`config.mk`:
```
export PLATFORM = asap7
export DESIGN_NAME = updown_mod_counter
export DESIGN_NICKNAME = d
export VERILOG_FILES = /design/src/rtl/counter_pkg.sv /design/src/rtl/updown_mod_counter.sv
export SDC_FILE = /design/constraint.sdc
export NUM_CORES = 1
export LEC_CHECK = 0
export ABC_AREA = 1
export BUFFER_PORTS_ARGS = -buffer_cell BUFx3_ASAP7_75t_R
export CAP_MARGIN = 20
export CELL_PAD_IN_SITES_DETAIL_PLACEMENT = 1
export CELL_PAD_IN_SITES_GLOBAL_PLACEMENT = 1
export CORE_MARGIN = 1.2
export CORE_UTILIZATION = 42
export CORNER = BC
export DETAILED_ROUTE_END_ITERATION = 12
export GPL_TIMING_DRIVEN = 0
export PLACE_DENSITY = 0.87
export SYNTH_ARGS = -nofsm -noshare
export SYNTH_HDL_FRONTEND = slang
export SYNTH_SLANG_ARGS = --single-unit
```
`constraint.sdc`:
```
# times in ps, capacitances in fF
create_clock -name clk -period 390 [get_ports clk]
set_input_delay 19.5 -clock clk [delete_from_list [all_inputs] [get_ports clk]]
set_output_delay 19.5 -clock clk [all_outputs]
set_load 1 [all_outputs]
```
`src/rtl/counter_pkg.sv`:
```
`default_nettype none
// +--------------------------------------------------------------------------+
// | Package     : counter_pkg                                                |
// | Description : Shared definitions for the 8Queen index counters: mode     |
// |               encodings for sat_mode, board geometry constants and the   |
// |               clamp-to-range helper used by load and saturate logic.     |
// | Revision    : 1.0  initial release                                       |
// +--------------------------------------------------------------------------+
package counter_pkg;

  // sat_mode encodings
  localparam logic MODE_WRAP = 1'b0;
  localparam logic MODE_SAT  = 1'b1;

  // 8Queen board geometry: index counters use N=IDX_W, MAX=BOARD_N-1
  localparam int BOARD_N = 8;
  localparam int IDX_W   = 3;

  // Clamp an unsigned quantity into 0..max_val. Operands are carried at
  // 32 bits so the helper serves any counter width up to 31.
  function automatic logic [31:0] clamp_to_range(input logic [31:0] val,
                                                 input logic [31:0] max_val);
    return (val > max_val) ? max_val : val;
  endfunction

endpackage : counter_pkg
`default_nettype wire

```
`src/rtl/updown_mod_counter.sv`:
```
`default_nettype none
// +--------------------------------------------------------------------------+
// | Module      : updown_mod_counter                                         |
// | Description : Up/down counter over 0..MAX (modulus MAX+1) with runtime   |
// |               wrap/saturate mode, synchronous clear, clamped parallel    |
// |               load, zero/terminal flags and registered carry/borrow      |
// |               pulses for cascading.                                      |
// | Revision    : 1.0  initial release                                       |
// |                                                                          |
// | Build option: UPDOWN_MOD_COUNTER_STEP_EN adds input step[N-1:0]; each    |
// |               count moves by step modulo MAX+1. Undefined: step is 1.    |
// |                                                                          |
// | Ports:                                                                   |
// |   clk        in   1  rising-edge clock                                   |
// |   reset      in   1  asynchronous active-low reset                       |
// |   clear      in   1  synchronous clear to RESET_VAL (highest priority)   |
// |   load       in   1  synchronous load of data (clamped to MAX)           |
// |   data       in   N  load value                                          |
// |   count_up   in   1  increment request                                   |
// |   count_down in   1  decrement request                                   |
// |   sat_mode   in   1  1 = saturate at bounds, 0 = wrap modulo MAX+1       |
// |   step       in   N  count stride (only with UPDOWN_MOD_COUNTER_STEP_EN) |
// |   value      out  N  current count (registered)                          |
// |   zero       out  1  value == 0                                          |
// |   at_max     out  1  value == MAX                                        |
// |   msb        out  1  value[N-1]                                          |
// |   carry      out  1  one-cycle pulse: up-count wrapped past MAX          |
// |   borrow     out  1  one-cycle pulse: down-count wrapped below 0         |
// +--------------------------------------------------------------------------+
module updown_mod_counter
  import counter_pkg::*;
#(
  parameter int N         = 4,
  parameter int MAX       = 2**N - 1,
  parameter int RESET_VAL = 0
) (
  input  logic         clk,
  input  logic         reset,
  input  logic         clear,
  input  logic         load,
  input  logic [N-1:0] data,
  input  logic         count_up,
  input  logic         count_down,
  input  logic         sat_mode,
`ifdef UPDOWN_MOD_COUNTER_STEP_EN
  input  logic [N-1:0] step,
`endif
  output logic [N-1:0] value,
  output logic         zero,
  output logic         at_max,
  output logic         msb,
  output logic         carry,
  output logic         borrow
);

  // All arithmetic is done one bit wider than the counter so that a sum
  // such as MAX+step never aliases back into range when MAX < 2**N-1.
  localparam logic [N:0]   MAX_X   = (N+1)'(MAX);
  localparam logic [N:0]   MOD_X   = (N+1)'(MAX + 1);
  localparam logic [N-1:0] MAX_V   = N'(MAX);
  localparam logic [N-1:0] RESET_V = N'(RESET_VAL);

  logic [N:0]   step_x;
  logic [N:0]   value_x;
  logic [N:0]   sum_x;
  logic [N:0]   wrap_dn_x;
  logic [N-1:0] value_nxt;
  logic         carry_nxt;
  logic         borrow_nxt;
  logic         do_up;
  logic         do_down;

`ifdef UPDOWN_MOD_COUNTER_STEP_EN
  // A stride larger than the modulus is equivalent to its residue; reducing
  // it first keeps every sum below 2*(MAX+1) so a single wrap suffices.
  assign step_x = {1'b0, step} % MOD_X;
`else
  assign step_x = (N+1)'(1);
`endif

  assign value_x = {1'b0, value};
  assign sum_x   = value_x + step_x;
  // Down-count that crosses zero: value - step + (MAX+1). Only used when
  // value < step, so the result is always within 0..MAX.
  assign wrap_dn_x = (MOD_X - step_x) + value_x;

  // Simultaneous up and down requests cancel out.
  assign do_up   = count_up & ~count_down;
  assign do_down = count_down & ~count_up;

  always_comb begin
    value_nxt  = value;
    carry_nxt  = 1'b0;
    borrow_nxt = 1'b0;

    if (clear) begin
      value_nxt = RESET_V;
    end else if (load) begin
      value_nxt = N'(clamp_to_range(32'(data), 32'(MAX)));
    end else if (do_up) begin
      if (sum_x > MAX_X) begin
        if (sat_mode == MODE_SAT) begin
          value_nxt = N'(clamp_to_range(32'(sum_x), 32'(MAX)));
        end else begin
          value_nxt = N'(sum_x - MOD_X);
          carry_nxt = 1'b1;
        end
      end else begin
        value_nxt = N'(sum_x);
      end
    end else if (do_down) begin
      if (value_x < step_x) begin
        if (sat_mode == MODE_SAT) begin
          value_nxt = '0;
        end else begin
          value_nxt  = N'(wrap_dn_x);
          borrow_nxt = 1'b1;
        end
      end else begin
        value_nxt = N'(value_x - step_x);
      end
    end
  end

  always_ff @(posedge clk or negedge reset) begin
    if (!reset) begin
      value  <= RESET_V;
      carry  <= 1'b0;
      borrow <= 1'b0;
    end else begin
      value  <= value_nxt;
      carry  <= carry_nxt;
      borrow <= borrow_nxt;
    end
  end

  // Flags decode straight from the register so they are valid in the same
  // cycle as value, including while reset is held.
  assign zero   = (value == '0);
  assign at_max = (value == MAX_V);
  assign msb    = value[N-1];

endmodule : updown_mod_counter
`default_nettype wire

```
==> summary.md, run 1 <==
| Metric | Value |
|---|---|
| Min Tclk post-route | between 150 and 200 ps |
| IO Count | 20 |
| HP Start | data[2] |
| Mapped Cells | ~70 |
| M4 wire length | around 15 um |
| Synth warnings | 1 |
| Placed wire-length estimate | 161.4 um |
| CP max stage delay | approximately 56 ps |
| Worst Tran Pin Value | about 44 ps |
| RSZ-0062 raised after global routing | no |
| Share of post-route cells with drive strength above 1 | 39.80% |
| CTS tree | built |
| Clk sinks | 6 |
| Cell Rows | 16 |
| Peak Freq | just under 6000 MHz |
| Power Density | ~6800 nW/um2 |
| Routed len/inst | between 1 and 1.5 um |
| Prevailing post-synth register cell | DFFASRHQNx1 |
| Core Region | roughly 19 um2 |
| GRT Total Usage | between 5 and 6% |
| Max cap viols | 0 |
| Die area | slightly below 50 um2 |
| Die height | just under 7 um |
| Slowest stage cell, crit path | DFFASRHQNx1 |
| Asr flop ratio synth | 100.0% |
| Req. time, crit path | 371 ps |
| Initial drt markers | 5 |
| Post-cts sizing count | 0 |
| Fin Setup TNS | 0 ps |
| Die X-Extent | roughly 6.9 um |
| Worst Hold Depth | 3 |
| Internal | about 0.000046 W |
| Multi-input logic area | about 5.6 um2 |
| ANT nets after route | 0 |
| Flop pwr share | 26.1% |
| Fin crit share | 42.97% |
| Sw Ratio | 42.27% |
| M3 Wirelength | 91 um |
| R2r worst-path depth | 7 |
| Final WL | approximately 180 um |
| Most instantiated cells after synthesis | 13 x OAI21x1, 8 x INVx1, 7 x NAND2x1, 7 x NOR2x1, 6 x DFFASRHQNx1 |
| Remaining DRCs | 0 |
| WS Path Type | reg -> out |
| Nets@finish | between 100 and 150 |
| R2r startpoint | value[1] |
| Lkg Pwr | around 6 nW |
| Clock Latency Late Sink | 26 ps |
| Mean Syn Cell Area | between 0.1 and 0.15 um2 |
| Reg clk slew, reported paths | approximately 8.5 ps |
| Initial Util | 44.88% |
| GPL Wtd Cong | 0.4501 |
| Clk_skew | between 0.9 and 1 ps |
| Clock root buffer | BUFx2 |
| H-tree lvl count | 1 |
| CP Cell Sequence | NOR2x1, AND2x2, BUFx3 |
| Status | completed |
| WHS | 7.750 ps |
| Cell Area, Synth | between 8 and 9 um2 |
| Crit path max fanout | 5 |
| Fillers | around 160 |
| Power share of the combinational group | about half |
| FF/Latch Area | 2.274 um2 |
| Register area share after synthesis | 26.17% |
| Final core utilization | 61.30% |
| Area contributors post-synth | DFFASRHQNx1 26%, OAI21x1 17%, NAND2x1 7.0% |
| N_diodes | 0 |
| Peak VDD IR | about 2300 uV |
| Crit. Startpoint | value[1] |
| Yosys top cell area share | 26.17% |
| Critical path launch point type | register |
| Placed Cells | about 130 |
| Vias in the first global route | slightly below 700 |
| DR vias | 670 |
| Largest net degree at the start of global routing | 7 |
| Max-slew violations | 0 |
| Crit. End Element | output port |
| P_sw | 0.00003387 W |
| Layout area overhead | 36.57% |
| Cell variety after synth | 21 |
| DR vias/cell | 5.154 |
| Cell type with the largest total area after synthesis | DFFASRHQNx1 |
| WP data arrival | 148 ps |
| Synth Register Bits | 6 |
| Routed M2 length | 64 um |
| Router iterations before antenna repair | 2 |
| Worst hold path type | in -> reg |
| CTS Buffer Depth | 2 |
| Worst rel slew slack | roughly 86% |
| Port bufs | 19 |
| TritonCTS buffer count | 3 |
| Top-count cell post-synth | OAI21x1 |
| First-pass GRT wire length | roughly 310 um |
| Final number of hold-violating endpoints | 0 |
| Clock Power Share | between 20 and 25% |
| Final Non-Filler Cells | 130 |
| Congestion Overflow GR | 0 |
| Final setup violation count | 0 |
-- placed cells by master (no fill, tap or decap), drive strengths merged --
cell,instances
AOI21,4
XOR2,2
NAND3,2
AO21,1
AND3,3
INV,12
AND2,1
AND5,1
OAI21,13
NAND2,10
DFFASRHQN,6
BUF,26
TIEHI,6
NOR2,9
NOR3,2
-- critical path, delay by kind of cell, from the launching register on --
family                 cells  cell delay, ps
and+or+nand+nor            2              52
buffers and inverters      1              12
DFF                        1              56
-- final cells by class --
| type | count | area share [%] |
|---|---|---|
| Tie cell | 6 | 2.211 |
| Timing Repair Buffer | 21 | 15.23 |
| Inverter | 12 | 5.160 |
| Clock buffer | 3 | 1.843 |
| Multi-Input combinational cell | 48 | 46.93 |
| Sequential cell | 6 | 19.16 |
| Tap cell | 32 | 7.862 |
| Buffer | 2 | 1.597 |
-- flip-flops by register name, summed over array words and instances, names as in the netlist --
signal	cells
borrow	1
carry	1
value	4
-- power by group through the flow --
stage | logic (W) | clock network [W] | registers, W
2_1_floorplan | 0.0000298 | 0 | 0.0000209
3_3_place_gp | 0.0000409 | 0 | 0.0000211
4_1_cts | 0.0000419 | 0.0000181 | 0.0000209
6_report | 0.0000414 | 0.0000179 | 0.0000209
3_5_place_dp | 0.0000413 | 0 | 0.0000212
5_1_grt | 0.0000437 | 0.0000190 | 0.0000211
-- cells by family (layout without fill, tap and decap cells) --
family                 count (synthesis)  in the layout  synth area share, %
AND/OR/NAND/NOR                       28             28                36.58
AO/OA/AOI/OAI                         18             18                23.83
buffers and inverters                 14             38                9.228
flip-flops                             6              6                26.17
XOR/XNOR                               2              2                3.691
other                                  1              6               0.5034
-- repair_timing --
item / in CTS / in global routing
hold buffers: 2 / 0
setup buffers: 0 / 0
endpoints found under the hold margin: 6 / 0
setup endpoints to repair: 0 / 0
-- worst paths after layout --
| kind | to | slack [ps] |
|---|---|---|
| max | at_max | 222 |
| min reg2reg | value[2] | 69 |
| min | value[2] | 8 |
| min in group asynchronous | carry | 11 |
| max reg2reg | value[1] | 228 |
| max in group asynchronous | value[2] | 368 |
-- per-layer routing --
layer,GRT usage (%),up-vias,share of wire [%]
M2,9.448,355,36
M3,10.88,36,51
M1,-,272,-
M4,2.632,7,8.4
M5,1.916,0,3.9
M6,0,0,0
M7,0,-,0
-- stage by stage --
stage	setup WS, ps	power, W	area, um2
after floorplan	238.0	0.00005070	8.908
after global placement	230.4	0.00006199	11.50
after detailed placement	228.8	0.00006246	11.50
after CTS	221.7	0.00008086	11.87
after global routing	216.4	0.00008378	11.87
final	222.4	0.00008014	11.87
Note: power is estimated with default switching activity, not from simulation.
==> run 2: changes to the inputs <==
--- a/config.mk
+++ b/config.mk
@@ -11,11 +11,11 @@
 export CELL_PAD_IN_SITES_DETAIL_PLACEMENT = 1
 export CELL_PAD_IN_SITES_GLOBAL_PLACEMENT = 1
 export CORE_MARGIN = 1.2
-export CORE_UTILIZATION = 42
+export CORE_UTILIZATION = 35
 export CORNER = BC
 export DETAILED_ROUTE_END_ITERATION = 12
 export GPL_TIMING_DRIVEN = 0
-export PLACE_DENSITY = 0.87
+export PLACE_DENSITY = 0.78
 export SYNTH_ARGS = -nofsm -noshare
 export SYNTH_HDL_FRONTEND = slang
 export SYNTH_SLANG_ARGS = --single-unit
==> constraint.sdc (replaced) <==
# times in ps, capacitances in fF
create_clock -name clk -period 136 [get_ports clk]
set_input_delay 6.8 -clock clk [delete_from_list [all_inputs] [get_ports clk]]
set_output_delay 6.8 -clock clk [all_outputs]
set_load 1 [all_outputs]
==> summary.md, run 2 (synthesized netlist as in run 1, its figures left out) <==
| Metric | Value |
|---|---|
| Status | complete, but fails checks |
| Failing checks | setup timing |
| First-pass GRT wire length | between 300 and 400 um |
| Routed M2 length | 67 um |
| Fin Setup TNS | -84.59 ps |
| Congestion Overflow GR | 0 |
| Final number of hold-violating endpoints | 0 |
| Die X-Extent | 7.382 um |
| Die height | approximately 7.4 um |
| Vias in the first global route | approximately 770 |
| Max reg flops | 4 |
| Fin crit share | 112.7% |
| CP delay by family, top | simple AND/OR/NAND/NOR gates |
| Worst Tran Pin Value | 46.10 ps |
| Power Density | between 15000 and 20000 nW/um2 |
| ANT nets after route | 0 |
| WS Path Type | reg -> reg |
| WP data arrival | 167 ps |
| DR vias/cell | 4.846 |
| Most common cell after layout, fill and taps aside | BUFx3 |
| Reg clk slew, reported paths | 10 ps |
| M4 wire length | 20 um |
| CP Cell Sequence | NAND2x2, INVx2, NOR2x1, NOR2x1, NAND2x1, AOI21x1, OAI21x1 |
| Final core utilization | approximately 57% |
| Final setup violation count | 8 |
| Crit. Startpoint | value[1] |
| Setup Slack @ Placement | -23.83 ps |
| Core Region | between 20 and 25 um2 |
| Remaining DRCs | 0 |
| WP buf/inv | 1 |
| Min Tclk post-route | 153.3 ps |
| Router iterations before antenna repair | 2 |
| CTS Buffer Depth | 2 |
| Peak Freq | 6523 MHz |
| Max cap viols | 0 |
| Initial drt markers | 5 |
| GRT Total Usage | under 10% |
| Clock Latency Late Sink | approximately 27 ps |
| Levels on crit path | 7 |
| CP max stage delay | 52 ps |
| Req. time, crit path | roughly 150 ps |
| Crit path max fanout | 4 |
| Peak VDD IR | ~5600 uV |
| Largest registers | value x4, borrow x1, carry x1 |
| Final WL | between 150 and 200 um |
| Initial Util | 38.53% |
| Port bufs | 19 |
| R2r startpoint | value[1] |
| Max-slew violations | 0 |
| Slowest stage cell, crit path | DFFASRHQNx1 |
| Share of post-route cells with drive strength above 1 | approximately half |
| Worst Setup EP | value[1] |
| Reg-to-reg critical path endpoint | value[1] |
| Clk sinks | 6 |
| N_diodes | 0 |
| IO Count | 20 |
| Critical path launch point type | register |
| DP Area | about 12 um2 |
| R2r worst-path depth | 7 |
| Crit. End Element | register |
| Worst hold path type | in -> reg |
| Flop-to-flop setup slack | -17 ps |
| Fillers | ~190 |
| Lkg Pwr | just under 7 nW |
| Layout area overhead | 48.82% |
| Routed len/inst | 1.301 um |
| Most numerous cell on the critical path | NOR2x1 |
| TritonCTS buffer count | 3 |
| Worst rel slew slack | between 80% and 90% |
| H-tree lvl count | 1 |
| RSZ-0062 raised after global routing | yes |
| GPL Wtd Cong | ~0.45 |
| Setup WS post-layout | -17.29 ps |
| Largest reg by FF count | value |
| Clk_skew | 1.194 ps |
| Largest net degree at the start of global routing | 7 |
| Clock root buffer | BUFx2 |
| Worst Hold Depth | 3 |
| Most frequent cells in the layout | 23 x BUFx3, 13 x OAI21x1, 12 x BUFx2 |
| Die area | between 50 and 60 um2 |
| Nets@finish | 122 |
| Post-Layout Inst Area | between 10 and 15 um2 |
| M3 Wirelength | ~91 um |
| CTS tree | built |
| DR vias | approximately 690 |
| Placed wire-length estimate | 154.8 um |
| Cell Rows | 17 |
[run 2: area by class of cell]
| cell class | count | area, um2 | share of cell area (%) |
|---|---|---|---|
| tap | 34 | 0.9914 | 7.666 |
| inverter | 12 | 0.6853 | 5.299 |
| buffer | 2 | 0.2041 | 1.578 |
| timing repair buffer | 32 | 2.726 | 21.08 |
| clock buffer | 3 | 0.2187 | 1.691 |
| multi-input combinational | 48 | 5.570 | 43.07 |
| tie | 6 | 0.2624 | 2.029 |
| sequential | 6 | 2.274 | 17.59 |
[run 2: metal layers]
metal / global-route usage, % / share of wire (%) / vias to the layer above
M7: 0 / 0 / -
M6: 0 / 0 / 0
M5: 1.473 / 3.2 / 0
M4: 2.951 / 11 / 8
M3: 9.817 / 49 / 27
M2: 9.136 / 36 / 364
M1: - / - / 294
[run 2: per-stage QoR]
step | hold WS (ps) | cells | power (W)
finish | 2.816 | 143 | 0.0002500
global route | 3.683 | 143 | 0.0002604
CTS | 3.022 | 143 | 0.0002489
detailed placement | 4.745 | 127 | 0.0001789
global placement | 4.070 | 127 | 0.0001782
floorplan | -10.10 | 74 | 0.0001455
[run 2: worst min path at each step]
stage | to | from
5_1_grt | carry | clear
3_3_place_gp | value[1] | reset
6_report | carry | clear
4_1_cts | carry | clear
2_1_floorplan | borrow | reset
3_5_place_dp | value[1] | reset
[run 2: where the power goes]
group          leakage, nW   total, W  switching [W]  internal [W]
clock                0.130  0.0000536      0.0000243     0.0000293
sequential           0.642  0.0000589     0.00000731     0.0000516
combinational         6.08   0.000137      0.0000727     0.0000647
total                 6.86   0.000250       0.000104      0.000146
[run 2: worst register-to-register path, delay by kind of cell (launching register included)]
family | cells | stage delay, ps
flops | 1 | 52
compound gates | 2 | 19
buf+inv | 1 | 9
simple gates | 4 | 60
[run 2: what timing repair did]
item	in CTS	in global routing
hold endpoints to repair	11	0
hold buffers	9	0
pin swaps	5	0
setup buffers	4	0
gates resized for setup	2	4
setup endpoints to repair	9	11
==> run 3: changes to the inputs <==
--- a/config.mk
+++ b/config.mk
@@ -15,7 +15,7 @@
 export CORNER = BC
 export DETAILED_ROUTE_END_ITERATION = 12
 export GPL_TIMING_DRIVEN = 0
-export PLACE_DENSITY = 0.78
+export PLACE_DENSITY_LB_ADDON = 0.08
 export SYNTH_ARGS = -nofsm -noshare
 export SYNTH_HDL_FRONTEND = slang
 export SYNTH_SLANG_ARGS = --single-unit
==> summary.md, run 3 (synthesized netlist as in run 1, its figures left out) <==
| Metric | Value |
|---|---|
| Most Crowded Layer GR | M3 |
| Crit. End Element | register |
| Reg clk slew, reported paths | 9 ps |
| Cell Rows | 17 |
| Largest registers | value x4, borrow x1, carry x1 |
| Placed Cells | approximately 130 |
| RSZ-0062 raised after global routing | yes |
| Critical path launch point type | register |
| First-pass GRT wire length | around 330 um |
| Final number of hold-violating endpoints | 0 |
| Crit path max fanout | 5 |
| Nets@finish | between 100 and 150 |
| Peak Freq | approximately 6400 MHz |
| Die area | 54.49 um2 |
| Reg-to-reg critical path endpoint | value[2] |
| Max-slew violations | 0 |
| Vias in the first global route | roughly 790 |
| Multi-input logic area | ~5.6 um2 |
| Placed wire-length estimate | 162.2 um |
| Lkg Pwr | 6.760 nW |
| Fin Setup TNS | -112.0 ps |
| Clk sinks | 6 |
| R2r startpoint | value[0] |
| Core Region | ~23 um2 |
| Routed len/inst | around 1.4 um |
| Power Density | ~19000 nW/um2 |
| Routing usage on M4 | roughly 3.4% |
| Router iterations before antenna repair | 2 |
| Most common cell after layout, fill and taps aside | BUFx3 |
| Clk_skew | 1.047 ps |
| Worst Tran Pin Value | between 40 and 50 ps |
| Final setup violation count | 8 |
| DR vias | 707 |
| N_diodes | 0 |
| Final WL | 196 um |
| Fin crit share | 114.4% |
| IO Count | 20 |
| Max reg flops | 4 |
| M2 Use GR | under 10% |
| TritonCTS buffer count | 3 |
| Worst hold path type | in -> reg |
| Port bufs | 19 |
| Post-Layout Inst Area | 12.83 um2 |
| Most frequent cells in the layout | 24 x BUFx3, 13 x OAI21x1, 12 x BUFx2 |
| Largest net degree at the start of global routing | 7 |
| Worst rel slew slack | between 80% and 90% |
| Congestion Overflow GR | 0 |
| CTS tree | built |
| GRT Total Usage | around 5.1% |
| WP data arrival | between 150 and 200 ps |
| Share of post-route cells with drive strength above 1 | 47.71% |
| FF/Latch Area | around 2.3 um2 |
| Status | complete, but fails checks |
| Min Tclk post-route | around 160 ps |
| Crit. Startpoint | value[0] |
| Largest reg by FF count | value |
| H-tree lvl count | 1 |
| Fillers | roughly 190 |
| Initial Util | roughly two fifths |
| Flop-to-flop setup slack | -20 ps |
| Peak VDD IR | between 5000 and 6000 uV |
| DP Area | 11.56 um2 |
| ANT nets after route | 0 |
| Final Non-Filler Cells | between 100 and 150 |
| Failing checks | setup timing |
| GPL Wtd Cong | roughly 0.48 |
| Clock Latency Late Sink | ~27 ps |
| Remaining DRCs | 0 |
| Max cap viols | 0 |
| R2r worst-path depth | 5 |
| Clock root buffer | BUFx2 |
| DR vias/cell | roughly 5 |
| Worst Setup EP | value[2] |
| CTS Buffer Depth | 2 |
| Grt M3 use | between 10% and 20% |
| Die X-Extent | between 7 and 8 um |
| Req. time, crit path | between 100 and 150 ps |
| Die height | ~7.4 um |
| WS Path Type | reg -> reg |
| Setup WS post-layout | -19.62 ps |
| Layout area overhead | 47.65% |
| Setup Slack @ Placement | -24.46 ps |
| Initial drt markers | 19 |
[run 3: final cells by class]
cell class	instances	area share, %
Multi-Input combinational cell	48	43.41
Timing Repair Buffer	32	20.80
Sequential cell	6	17.73
Tap cell	34	7.727
Inverter	12	5.000
Tie cell	6	2.045
Clock buffer	3	1.705
Buffer	2	1.591
[run 3: per-layer routing]
layer	part of all wire [%]	up-vias	routed length, um
M2	30	366	59
M5	4.6	0	9
M1	-	294	-
M7	0	-	0
M4	13	9	26
M3	52	38	101
M6	0	0	0
[run 3: how the worst min path moves through the flow]
stage          start        to  slack (ps)  depth (start not counted)
2_1_floorplan  reset    borrow         -10                          0
3_3_place_gp   reset  value[1]           4                          1
3_5_place_dp   reset  value[1]           5                          1
4_1_cts        clear     carry           4                          3
5_1_grt        clear     carry           5                          3
6_report       clear     carry           4                          3
[run 3: stage by stage]
stage                     hold slack (ps)  util, %  total power [W]
after floorplan                    -10.10        -        0.0001455
after global placement              4.248    51.26        0.0001788
after detailed placement            4.582    51.26        0.0001796
after CTS                           3.636    56.37        0.0002450
after global routing                4.744    56.88        0.0002568
final                               3.970    56.88        0.0002470
[run 3: worst max-delay path: stages, from the launching register on]
cell and delay, ps:
DFFASRHQNx1 55, NOR2x1 28, XOR2x2 29, NAND3x1 10, AOI21x1 10, OAI21x1 10
[run 3: what timing repair did]
item / CTS / global route
resized for setup: 1 / 2
setup buffers: 3 / 2
hold buffers: 9 / 0
pin swaps: 6 / 1
gates cloned: 0 / 0
setup endpoints to repair: 9 / 11
hold endpoints to repair: 11 / 0
[run 3: where the power goes]
part,total [W],switching [W],internal (W),leakage [nW]
clock network,0.0000533,0.0000240,0.0000293,0.130
logic,0.000135,0.0000722,0.0000624,5.99
registers,0.0000591,0.00000746,0.0000516,0.642
